## src/rtl/iir_pkg.sv

```systemverilog
// rtl/iir_pkg.sv - shared constants and FSM state type for the iir sample feeder
package iir_pkg;
   localparam int DEFAULT_DATA_W = 8;
   localparam logic signed [7:0] IMPULSE_AMP = 8'sh7F;

   typedef enum logic [1:0] {
      IDLE      = 2'd0,
      IMP_ISSUE = 2'd1,
      IMP_DRAIN = 2'd2
   } feeder_state_e;
endpackage

```

## src/rtl/sample_fifo.sv

```systemverilog
// rtl/sample_fifo.sv - synchronous FIFO, head visible combinationally, no write-to-read bypass
module sample_fifo #(
   parameter int DATA_W = 8,
   parameter int DEPTH  = 4,
   localparam int AW    = $clog2(DEPTH)
) (
   input  logic              clk_i,
   input  logic              rst_ni,
   input  logic              push_i,
   input  logic [DATA_W-1:0] data_i,
   input  logic              pop_i,
   output logic [DATA_W-1:0] data_o,
   output logic              full_o,
   output logic              empty_o,
   output logic [AW:0]       level_o
);
   logic [DATA_W-1:0] mem_q [DEPTH];
   logic [DATA_W-1:0] mem_d [DEPTH];
   logic [AW:0]       wr_ptr_q, wr_ptr_d;
   logic [AW:0]       rd_ptr_q, rd_ptr_d;
   logic              do_push, do_pop;

   // Pointers carry one extra MSB so full and empty differ only in that bit.
   assign empty_o = (wr_ptr_q == rd_ptr_q);
   assign full_o  = (wr_ptr_q[AW] != rd_ptr_q[AW]) && (wr_ptr_q[AW-1:0] == rd_ptr_q[AW-1:0]);
   assign level_o = wr_ptr_q - rd_ptr_q;
   assign data_o  = mem_q[rd_ptr_q[AW-1:0]];
   assign do_push = push_i && !full_o;
   assign do_pop  = pop_i && !empty_o;

   always_comb begin
      mem_d    = mem_q;
      wr_ptr_d = wr_ptr_q;
      rd_ptr_d = rd_ptr_q;
      if (do_push) begin
         mem_d[wr_ptr_q[AW-1:0]] = data_i;
         wr_ptr_d                = wr_ptr_q + (AW+1)'(1);
      end
      if (do_pop) begin
         rd_ptr_d = rd_ptr_q + (AW+1)'(1);
      end
   end

   always_ff @(posedge clk_i or negedge rst_ni) begin
      if (!rst_ni) begin
         wr_ptr_q <= '0;
         rd_ptr_q <= '0;
         for (int i = 0; i < DEPTH; i++) begin
            mem_q[i] <= '0;
         end
      end else begin
         wr_ptr_q <= wr_ptr_d;
         rd_ptr_q <= rd_ptr_d;
         mem_q    <= mem_d;
      end
   end
endmodule

```

## src/rtl/iir_sample_feeder.sv

```systemverilog
// rtl/iir_sample_feeder.sv - buffers samples into iir_filter and runs impulse-response sequences
module iir_sample_feeder
   import iir_pkg::*;
#(
   parameter int DATA_W = DEFAULT_DATA_W,
   parameter int DEPTH  = 4,
   parameter int LEN_W  = 9
) (
   input  logic                   clk_i,
   input  logic                   rst_ni,
   input  logic [DATA_W-1:0]      s_data_i,
   input  logic                   s_valid_i,
   output logic                   s_ready_o,
   output logic [DATA_W-1:0]      d_o,
   output logic                   en_o,
   input  logic                   busy_i,
   input  logic                   valid_i,
   input  logic                   imp_start_i,
   input  logic [LEN_W-1:0]       imp_len_i,
   output logic                   imp_busy_o,
   output logic                   done_o,
   output logic [$clog2(DEPTH):0] level_o
);
   feeder_state_e     state_q, state_d;
   logic [LEN_W-1:0]  out_q, out_d;
   logic [LEN_W-1:0]  len_q, len_d;
   logic [LEN_W-1:0]  iss_q, iss_d;
   logic [LEN_W-1:0]  res_q, res_d;
   logic [LEN_W-1:0]  res_next;
   logic              done_q, done_d;
   logic              en, pop;
   logic [DATA_W-1:0] d_mux;
   logic [DATA_W-1:0] fifo_head;
   logic              fifo_full, fifo_empty;

   sample_fifo #(
      .DATA_W (DATA_W),
      .DEPTH  (DEPTH)
   ) u_fifo (
      .clk_i   (clk_i),
      .rst_ni  (rst_ni),
      .push_i  (s_valid_i),
      .data_i  (s_data_i),
      .pop_i   (pop),
      .data_o  (fifo_head),
      .full_o  (fifo_full),
      .empty_o (fifo_empty),
      .level_o (level_o)
   );

   always_comb begin
      en       = 1'b0;
      pop      = 1'b0;
      d_mux    = '0;
      state_d  = state_q;
      len_d    = len_q;
      iss_d    = iss_q;
      res_d    = res_q;
      res_next = res_q + LEN_W'(valid_i);
      done_d   = 1'b0;
      case (state_q)
         IDLE: begin
            en  = !fifo_empty && !busy_i;
            pop = en;
            if (en) begin
               d_mux = fifo_head;
            end
            // Impulse runs need a quiet pipeline; a start seen at any other time is dropped.
            if (imp_start_i && fifo_empty && (out_q == '0) && !busy_i) begin
               len_d   = (imp_len_i == '0) ? LEN_W'(1) : imp_len_i;
               iss_d   = '0;
               res_d   = '0;
               state_d = IMP_ISSUE;
            end
         end
         IMP_ISSUE: begin
            en = !busy_i;
            if (en) begin
               d_mux = (iss_q == '0) ? DATA_W'(IMPULSE_AMP) : '0;
               iss_d = iss_q + LEN_W'(1);
               if ((iss_q + LEN_W'(1)) == len_q) begin
                  state_d = IMP_DRAIN;
               end
            end
            res_d = res_next;
         end
         IMP_DRAIN: begin
            res_d = res_next;
            if (res_next == len_q) begin
               done_d  = 1'b1;
               state_d = IDLE;
            end
         end
         default: state_d = IDLE;
      endcase

      out_d = out_q;
      if (en && !valid_i) begin
         out_d = out_q + LEN_W'(1);
      end else if (!en && valid_i && (out_q != '0)) begin
         out_d = out_q - LEN_W'(1);
      end
   end

   always_ff @(posedge clk_i or negedge rst_ni) begin
      if (!rst_ni) begin
         state_q <= IDLE;
         out_q   <= '0;
         len_q   <= '0;
         iss_q   <= '0;
         res_q   <= '0;
         done_q  <= 1'b0;
      end else begin
         state_q <= state_d;
         out_q   <= out_d;
         len_q   <= len_d;
         iss_q   <= iss_d;
         res_q   <= res_d;
         done_q  <= done_d;
      end
   end

   assign en_o       = en;
   assign d_o        = d_mux;
   assign s_ready_o  = !fifo_full;
   assign imp_busy_o = (state_q != IDLE);
   assign done_o     = done_q;
endmodule
```

## config.mk

```make
export PLATFORM = asap7
export DESIGN_NAME = iir_sample_feeder
export DESIGN_NICKNAME = d
export VERILOG_FILES = /design/src/rtl/iir_pkg.sv /design/src/rtl/sample_fifo.sv /design/src/rtl/iir_sample_feeder.sv
export SDC_FILE = /design/constraint.sdc
export NUM_CORES = 1
export LEC_CHECK = 0
export ABC_AREA = 1
export BUFFER_PORTS_ARGS = -buffer_cell BUFx2_ASAP7_75t_R
export CAP_MARGIN = 10
export CORE_MARGIN = 2.5
export CORE_UTILIZATION = 45
export CORNER = BC
export CTS_BUF_LIST = BUFx4_ASAP7_75t_R
export DETAILED_ROUTE_END_ITERATION = 6
export PLACE_DENSITY = 0.7
export SYNTH_ARGS = -nofsm -noshare
export SYNTH_HDL_FRONTEND = slang
export SYNTH_HIERARCHICAL = 1
export SYNTH_MINIMUM_KEEP_SIZE = 0
export SYNTH_SLANG_ARGS = --single-unit
```

## constraint.sdc

```tcl
# times in ps, capacitances in fF
create_clock -name clk_i -period 480 [get_ports clk_i]
set_input_delay 48 -clock clk_i [delete_from_list [all_inputs] [get_ports clk_i]]
set_output_delay 48 -clock clk_i [all_outputs]
set_load 3 [all_outputs]
```

==> results by group, run 1 <==
Finish
  • Diodes inserted: 0
  • Most frequent cells in the layout: 96 x INVx1, 77 x DFFASRHQNx1, 77 x TIEHIx1
  • Final Core Density: 50.8%
  • Layout Cells excl Fill: 801
  • Share of layout cells above drive strength 1: 22.2%
  • Commonest non-fill, non-tap cell in the layout: INVx1
  • Layout area overhead: 8.74%
  • Design area: 91.0 µm²
  • Layout net count: 725

Synthesis
  • Syn_area_per_cell: 0.139 µm²
  • Compound-Gate Fraction of Synth Area: 18.5%
  • Combinational family with the most area after synthesis: simple AND/OR/NAND/NOR gates
  • Syn Std Cell Area: 83.7 µm²
  • Largest area contributor in the netlist: DFFASRHQNx1
  • Post-synthesis register bit count: 77
  • Synth unique cells: 34
  • Synthesized-area fraction occupied by xor and xnor cells: 8.17%
  • Async set-reset flop share out of synthesis: 100%
  • Top-area cell type share of the netlist area: 34.9%
  • Adder-cell share of the synthesized area: 0.731%
  • Ys flop type: DFFASRHQNx1
  • Post-Syn Instances: 601
  • Simple-Gate Fraction of Synth Area: 28.4%
  • Seq/Total Area, Yosys: 34.9%
  • YS warnings: 33
  • Area contributors post-synth: DFFASRHQNx1 35%, NAND3x1 8.0%, OAI21x1 7.9%

Flow run
  • Max_cap viols: 0

Placement
  • Input/output buffers: 37
  • Pre-CTS WS: 93.3 ps
  • RePlAce Congestion: 0.588
  • Dpl cells: 786
  • Placed Area: 89.7 µm²
  • DPL Wire Length: 1160 µm

STA
  • Minimum clock period after layout: 390 ps
  • Fmax: 2560 MHz
  • Crit share post-route: 81.3%
  • Final setup vio count: 0
  • Worst clock skew: 3.22 ps
  • Final hold vios: 0
  • Measured slew at the worst slew-check pin: 132 ps
  • Post-layout worst setup margin: 89.8 ps
  • Fin. max-slew vios: 0
  • Relative slew margins: 58.7%
  • Setup TNS: 0 ps
  • WHS: 11.1 ps
  • RSZ-0062 raised after global routing: false

Clocking
  • Max Buffers Root-to-Sink: 2
  • Post-CTS Setup Inserts: 0
  • Root Driver: BUFx4
  • CTS tree: built
  • Worst skew pair latency: 48 ps
  • CTS Hold Bufs: 0
  • H-tree depth: 3
  • Post-CTS Resized: 0
  • Cts bufs inserted: 9
  • Clk slew on worst S/H paths: 19 ps
  • Clk sink count: 77

Global route
  • Vias in the first global route: 4,862
  • Largest net degree at the start of global routing: 49
  • GR Util All Layers: 5.49%
  • First-pass GRT wire length: 2480 µm
  • Global route total overflow: 0

Worst setup path
  • CP startpoint: u_fifo/rd_ptr_q[1]$_DFFE_PN0P_
  • Critical Path RT: 514 ps
  • Reg2reg start: u_fifo/rd_ptr_q[1]$_DFFE_PN0P_
  • Crit path max-delay cell type: DFFASRHQNx1
  • Worst path cell trace: XNOR2x1 -> NAND2x2 -> NOR2x1 -> NOR2x1 -> NAND2x2 -> AOI21x1 -> BUFx3 -> INVx1 -> FAx1 -> INVx1 -> NOR2x1 -> OAI21x1 -> NAND2x2 -> OAI21x1 -> NAND3x1 -> NAND2x1 -> XOR2x1
  • Crit path largest cell delay: 84 ps
  • Setup CP Type: reg -> reg
  • Crit start category: register
  • Crit. End Element: register
  • Critical path arrival: 424 ps
  • Crit Path Max Fanout: 14

Detailed routing
  • Routed wl M4: 111 µm
  • Vias post-DR: 5,195
  • Initial DRC count: 120
  • Vias per Instance: 6.49
  • M2 wire length: 591 µm
  • Drt wl/cell: 1.90 µm
  • DRC Markers: 0
  • WL final: 1530 µm
  • M3 WL: 776 µm
  • Drt first pass iters: 4
  • Final antenna-violating net count: 0

Power
  • Leak pwr: 46.4 nW
  • VDD IR max: 2.96 mV
  • Total power: 1.30 mW
  • PD cells: 14,200 mW/mm²

Worst hold path
  • HP Class: in -> async

Floorplan
  • Core ar.: 179 µm²
  • Io pins: 38
  • Die area: 347 µm²
  • Die height: 18.6 µm
  • Die X: 18.6 µm
  • Starting Density: 46.7%
  • Std-Cell Rows: 49

Outcome
  • Outcome: completed
==> path summary, 6_finish.rpt <==
check | to | slack [ps] | depth (start not counted)
setup / recovery | out_q[8]$_DFFE_PN0P_ | 90 | 17
hold / removal | len_q[6]$_DFFE_PN0P_ | 11 | 1
setup reg to reg | out_q[8]$_DFFE_PN0P_ | 90 | 17
hold reg to reg | res_q[4]$_DFFE_PN0P_ | 41 | 1
max in group asynchronous | iss_q[8]$_DFFE_PN0P_ | 368 | 2
min in group clk_i | len_q[7]$_DFFE_PN0P_ | 12 | 2
==> registers in the layout, summed over array words and instances, names as in the netlist <==
name,count
u_fifo/wr_ptr_q,3
len_q,9
u_fifo/mem_q,32
iss_q,9
res_q,9
out_q,9
state_q,2
u_fifo/rd_ptr_q,3
done_o,1
==> worst max-delay path, delay by kind of cell (launching register included) <==
kind	cells	cell delay [ps]
adders and majority gates	1	22
and+or+nand+nor	8	103
buffers and inverters	3	67
AOI/OAI and AO/OA	3	46
xor gates and xnor gates	2	48
DFF	1	84
==> final cells by class <==
class	count	area, µm²
tie	77	3.37
fill	925	88.3
clock buffer	9	0.919
inverter	100	4.43
clock inverter	6	0.379
sequential	77	29.2
timing repair buffer	42	3.19
multi-input combinational	392	46.7
tap	98	2.86
==> synthesized netlist by cell type (5+ instances only) <==
library cell and n:
AO21x1 48, AND2x2 11, NAND2x1 37, DFFASRHQNx1 77, INVx1 96, AOI21x1 13
XOR2x1 5, XOR2x2 26, AO22x1 15, NOR2x2 8, NAND3x1 42, NAND2x2 32
NOR2x1 56, BUFx2 17, XNOR2x2 9, OA21x2 6, OAI21x1 57, BUFx6f 7
==> power by group <==
part           switching, mW  internal, mW  leakage (nW)
clock network         0.0864        0.0497         0.913
logic                  0.426         0.304          36.6
registers             0.0849         0.345          8.85
==> cells by family after synthesis <==
group | after synthesis
flops | 77
buf+inv | 130
other cells | 2
xor+xnor | 42
simple gates | 204
compound gates | 143
fa+ha+maj | 3
==> per-layer routing <==
metal	part of all wire (%)	GRT usage [%]
M2	39	12.2
M3	51	11.3
M4	7.3	1.55
M5	3.0	1.54
M6	0	0
M7	0	0
No activity file was read; power rests on OpenSTA's default activity.
==> run 2: changes to the inputs <==
Clock period 480 ps to 370 ps, I/O delays scaled along.
==> run 2 against run 1 <==
Count of clock-buffer cells in the layout is the same. Register-to-register slack lost 49 ps. Fmax grew 19%. Non-clock buffer count grew 12. Worst hold slack lost 6.3 ps. Routed wire length shrank 0.26%. Critical path type unchanged. Highest routed layer unchanged.
==> results by group, run 2 (same netlist as run 1, synthesis figures left out) <==
Floorplan
  • Die height: 18.6 µm
  • Starting Density: 46.7%
  • Core ar.: 179 µm²
  • Die X: 18.6 µm
  • Die area: 347 µm²
  • Std-Cell Rows: 49
  • Io pins: 38

Finish
  • Final Core Density: 51.4%
  • Commonest non-fill, non-tap cell in the layout: INVx1
  • Layout net count: 737
  • Layout Cells excl Fill: 814
  • Diodes inserted: 0
  • Largest Register: u_fifo/mem_q
  • Share of layout cells above drive strength 1: 23.6%
  • Layout area overhead: 10.0%
  • Most frequent cells in the layout: 96 x INVx1, 77 x DFFASRHQNx1, 77 x TIEHIx1
  • Max FFs per register: 32

Detailed routing
  • Drt first pass iters: 4
  • WL final: 1520 µm
  • Final antenna-violating net count: 0
  • Initial DRC count: 99
  • Vias post-DR: 5,240
  • Highest metal used: M5
  • Routed wl M4: 114 µm
  • Vias per Instance: 6.44
  • M3 WL: 792 µm
  • Drt wl/cell: 1.87 µm
  • M2 wire length: 573 µm
  • DRC Markers: 0

STA
  • Fin. max-slew vios: 0
  • Crit share post-route: 88.9%
  • Minimum clock period after layout: 329 ps
  • RSZ-0062 raised after global routing: false
  • Setup TNS: 0 ps
  • Final setup vio count: 0
  • Worst clock skew: 3.22 ps
  • Fmax: 3040 MHz
  • Relative slew margins: 53.4%
  • Final hold vios: 0
  • Measured slew at the worst slew-check pin: 149 ps
  • WHS: 4.77 ps

Clocking
  • Root Driver: BUFx4
  • Max Buffers Root-to-Sink: 2
  • Post-CTS Setup Inserts: 0
  • Worst skew pair latency: 48 ps
  • Clk sink count: 77
  • Clk slew on worst S/H paths: 19 ps
  • Cts bufs inserted: 9
  • H-tree depth: 3
  • CTS tree: built

Power
  • PD cells: 18,400 mW/mm²
  • Combinational power share: 56.8%
  • P_int: 0.914 mW
  • Clock network power share: 11.1%
  • Switching part of the total: 46.1%
  • Leak pwr: 47.3 nW
  • Net load switching power: 0.781 mW
  • VDD IR max: 3.79 mV
  • Sequential Power Share: 32.1%

Placement
  • DPL Wire Length: 1120 µm
  • Dpl cells: 790
  • RePlAce Congestion: 0.562
  • Input/output buffers: 37

Worst setup path
  • Critical path arrival: 365 ps
  • Crit Path Max Fanout: 5
  • Setup CP Type: reg -> reg
  • Critical Path RT: 407 ps
  • Crit start category: register
  • Crit. End Element: register

Global route
  • Vias in the first global route: 5,077
  • Largest net degree at the start of global routing: 78
  • GR Util All Layers: 5.54%
  • Global route total overflow: 0
  • First-pass GRT wire length: 2510 µm

Flow run
  • Max_cap viols: 0

Outcome
  • Outcome: completed

Worst hold path
  • HP Class: in -> async
-- run 2: cell count changes in the layout (fill, tap and decap cells not counted) --
cell	change
INVx4	+1
INVx5	+2
BUFx2	+8
INVx3	-2
BUFx3	+4
-- run 2: timing repair --
action / CTS / global route
endpoints found under the hold margin: 7 / 1
hold buffers: 7 / 1
gates resized for setup: 0 / 0
-- run 2: worst paths after layout --
check                           slack (ps)                      startpoint                            to  cells past startpoint
worst max-delay path                    41  u_fifo/rd_ptr_q[2]$_DFFE_PN0P_          out_q[8]$_DFFE_PN0P_                     17
worst min-delay path                     5                          rst_ni          len_q[6]$_DFFE_PN0P_                      2
worst max register to register          41  u_fifo/rd_ptr_q[2]$_DFFE_PN0P_          out_q[8]$_DFFE_PN0P_                     17
worst min register to register          40            res_q[8]$_DFFE_PN0P_          res_q[8]$_DFFE_PN0P_                      1
max in group asynchronous              322                          rst_ni  u_fifo/mem_q[19]$_DFFE_PN0P_                      2
min in group clk_i                      10                     s_data_i[5]  u_fifo/mem_q[21]$_DFFE_PN0P_                      3
-- run 2: per-layer routing --
metal / up-vias / track usage, %
M7: - / 0
M6: 0 / 0
M5: 0 / 1.45
M4: 35 / 1.53
M3: 214 / 11.7
M2: 2961 / 12.1
M1: 2030 / -
-- run 2: critical path, cell delays in order (launching register included) --
cell	delay, ps
DFFASRHQNx1	53
XNOR2x2	37
INVx1	15
NOR2x1	14
NOR2x1	15
NAND2x2	11
AOI21x1	11
INVx1	16
FAx1	23
INVx1	18
NOR2x1	12
OAI21x1	13
NAND2x2	15
OAI21x1	16
NAND2x1	13
NAND2x1	8
NAND2x1	11
XOR2x1	16
-- run 2: final cells by class --
class                      instances  area, µm²
fill                             898       87.2
multi-input combinational        392       46.7
sequential                        77       29.2
inverter                         100       4.43
timing repair buffer              54       4.13
tie                               77       3.37
tap                               98       2.86
clock buffer                       9      0.919
clock inverter                     7      0.525
-- run 2: through the flow --
step                setup WS, ps  total power, mW  area (µm²)
CTS                         42.0             1.70        92.0
global placement            48.5             1.50        90.1
detailed placement          43.6             1.52        90.1
floorplan                   21.2             1.45        87.0
finish                      41.1             1.70        92.1
global route                28.1             1.76        92.1
-- run 2: power by group through the flow --
stage                     clock network, mW  logic, mW  registers, mW
after global placement                    0      0.950          0.551
after floorplan                           0      0.919          0.530
after global routing                  0.200       1.01          0.551
after detailed placement                  0      0.964          0.553
after CTS                             0.191      0.968          0.545
final                                 0.187      0.964          0.544
==> run 3: changes to the inputs <==
--- a/config.mk
+++ b/config.mk
@@ -15,4 +15,5 @@
 export DETAILED_ROUTE_END_ITERATION = 6
 export PLACE_DENSITY = 0.7
+export REMOVE_ABC_BUFFERS = 1
 export SYNTH_ARGS = -nofsm -noshare
 export SYNTH_HDL_FRONTEND = slang
--- a/constraint.sdc
+++ b/constraint.sdc
@@ -3,3 +3,3 @@
 set_input_delay 37 -clock clk_i [delete_from_list [all_inputs] [get_ports clk_i]]
 set_output_delay 37 -clock clk_i [all_outputs]
-set_load 3 [all_outputs]
+set_load 1 [all_outputs]
==> run 3 against run 2 <==
Non-clock buffer count down 1. First-iteration DRC count up 17%. Count of clock-buffer cells in the layout up 1. Clock skew up 0.68 ps. Die area unchanged. Via count up 0.59%. Critical path type unchanged. Highest routed layer unchanged.
==> results by group, run 3 (same netlist as run 1, synthesis figures left out) <==
Outcome
  • Outcome: completed

Power
  • Switching part of the total: 45.6%
  • Sequential Power Share: 32.2%
  • PD cells: 18,400 mW/mm²
  • Leak pwr: 47.2 nW
  • VDD IR max: 3.83 mV
  • Combinational power share: 56.3%
  • P_int: 0.920 mW
  • Net load switching power: 0.771 mW
  • Clock network power share: 11.5%

Detailed routing
  • DRC Markers: 0
  • Vias post-DR: 5,271
  • Drt wl/cell: 1.89 µm
  • Final antenna-violating net count: 0
  • Initial DRC count: 116
  • Drt first pass iters: 4
  • WL final: 1540 µm
  • Vias per Instance: 6.48

STA
  • Crit share post-route: 89.5%
  • Setup TNS: 0 ps
  • Worst clock skew: 3.90 ps
  • Measured slew at the worst slew-check pin: 166 ps
  • Final hold vios: 0
  • Post-layout worst setup margin: 38.7 ps
  • RSZ-0062 raised after global routing: false
  • Fin. max-slew vios: 0
  • Fmax: 3020 MHz
  • Minimum clock period after layout: 331 ps
  • WHS: 2.66 ps
  • Final setup vio count: 0
  • Relative slew margins: 48.0%

Global route
  • Largest net degree at the start of global routing: 43
  • Global route total overflow: 0
  • First-pass GRT wire length: 2470 µm
  • GR Util All Layers: 5.50%
  • Vias in the first global route: 4,981

Clocking
  • Cts bufs inserted: 9
  • Clk sink count: 77
  • Clk slew on worst S/H paths: 20 ps
  • Max Buffers Root-to-Sink: 2
  • Root Driver: BUFx4
  • CTS tree: built
  • CTS Hold Bufs: 5
  • Worst skew pair latency: 48 ps
  • Post-CTS Resized: 0
  • Post-CTS Setup Inserts: 0
  • H-tree depth: 3

Worst setup path
  • Worst path cell trace: XNOR2x2 -> INVx1 -> NOR2x1 -> NOR2x1 -> NAND2x2 -> AOI21x1 -> INVx1 -> FAx1 -> INVx1 -> NOR2x1 -> OAI21x1 -> NAND2x2 -> OAI21x1 -> NAND2x1 -> NAND2x1 -> NAND2x1 -> XOR2x1
  • Setup CP Type: reg -> reg
  • Critical path arrival: 365 ps
  • Crit path largest cell delay: 53 ps
  • Crit. End Element: register
  • Crit path max-delay cell type: DFFASRHQNx1
  • Crit start category: register
  • Crit Path Max Fanout: 5
  • Critical Path RT: 404 ps

Placement
  • Input/output buffers: 37
  • Dpl cells: 790
  • DPL Wire Length: 1130 µm
  • RePlAce Congestion: 0.555
  • Pre-CTS WS: 43.7 ps

Finish
  • Layout Cells excl Fill: 813
  • Share of layout cells above drive strength 1: 23.5%
  • Diodes inserted: 0
  • Final Core Density: 51.3%
  • Fill cells: 922
  • Largest Register: u_fifo/mem_q
  • Max FFs per register: 32
  • Layout area overhead: 9.93%
  • Reg area: 29.2 µm²
  • Multi-input gate area in the final layout: 46.7 µm²
  • Layout net count: 736
  • Most frequent cells in the layout: 96 x INVx1, 77 x DFFASRHQNx1, 77 x TIEHIx1
  • Commonest non-fill, non-tap cell in the layout: INVx1

Floorplan
  • Starting Density: 46.7%
  • Core ar.: 179 µm²
  • Die height: 18.6 µm
  • Die area: 347 µm²
  • Die X: 18.6 µm
  • Std-Cell Rows: 49
  • Io pins: 38

Flow run
  • Max_cap viols: 0

Worst hold path
  • HP Class: in -> reg
-- run 3: cell types whose count changed in the layout (fill, tap and decap cells not counted), sizes merged --
| cell | previous run | this run |
|---|---|---|
| INV | 107 | 106 |
-- run 3: area by class of cell --
cell class | instances | area share, %
Multi-Input combinational cell | 392 | 50.7
Sequential cell | 77 | 31.7
Inverter | 100 | 4.82
Timing Repair Buffer | 53 | 4.34
Tie cell | 77 | 3.66
Tap cell | 98 | 3.11
Clock buffer | 10 | 1.11
Clock inverter | 6 | 0.507
-- run 3: metal layers --
layer / track usage (%) / vias to the layer above / wire, µm
M7: 0 / - / 0
M2: 12.0 / 2966 / 579
M3: 11.6 / 238 / 797
M4: 1.78 / 37 / 123
M6: 0 / 0 / 0
M5: 1.26 / 0 / 34
M1: - / 2030 / -
-- run 3: worst paths after layout --
path                                                startpoint                   end  slack [ps]  depth (start not counted)
min in group asynchronous                               rst_ni  iss_q[4]$_DFFE_PN0P_          14                          1
worst min register to register            res_q[4]$_DFFE_PN0P_  res_q[4]$_DFFE_PN0P_          41                          1
max in group asynchronous                               rst_ni  iss_q[0]$_DFFE_PN0P_         269                          2
worst max-delay path            u_fifo/wr_ptr_q[2]$_DFFE_PN0P_  out_q[8]$_DFFE_PN0P_          39                         17
worst min-delay path                              imp_len_i[3]  len_q[3]$_DFFE_PN0P_           3                          2
worst max register to register  u_fifo/wr_ptr_q[2]$_DFFE_PN0P_  out_q[8]$_DFFE_PN0P_          39                         17
-- run 3: through the flow --
stage	total power, mW	area, µm²
2_1_floorplan	1.39	83.7
6_report	1.69	92.0
3_5_place_dp	1.51	90.0
3_3_place_gp	1.49	90.0
4_1_cts	1.70	91.9
5_1_grt	1.75	92.0
-- run 3: power groups by stage --
| stage | logic (mW) | registers, mW | clock network, mW |
|---|---|---|---|
| floorplan | 0.833 | 0.554 | 0 |
| global placement | 0.938 | 0.552 | 0 |
| detailed placement | 0.952 | 0.554 | 0 |
| CTS | 0.955 | 0.545 | 0.196 |
| global route | 0.995 | 0.552 | 0.205 |
| finish | 0.953 | 0.545 | 0.194 |
-- run 3: worst max-delay path: cells and delay by family, from the launching register on --
family	cells	cell delay [ps]
and+or+nand+nor	8	98
AOI/OAI and AO/OA	3	40
adders and majority gates	1	23
buffers and inverters	3	48
xor gates and xnor gates	2	52
DFF	1	53
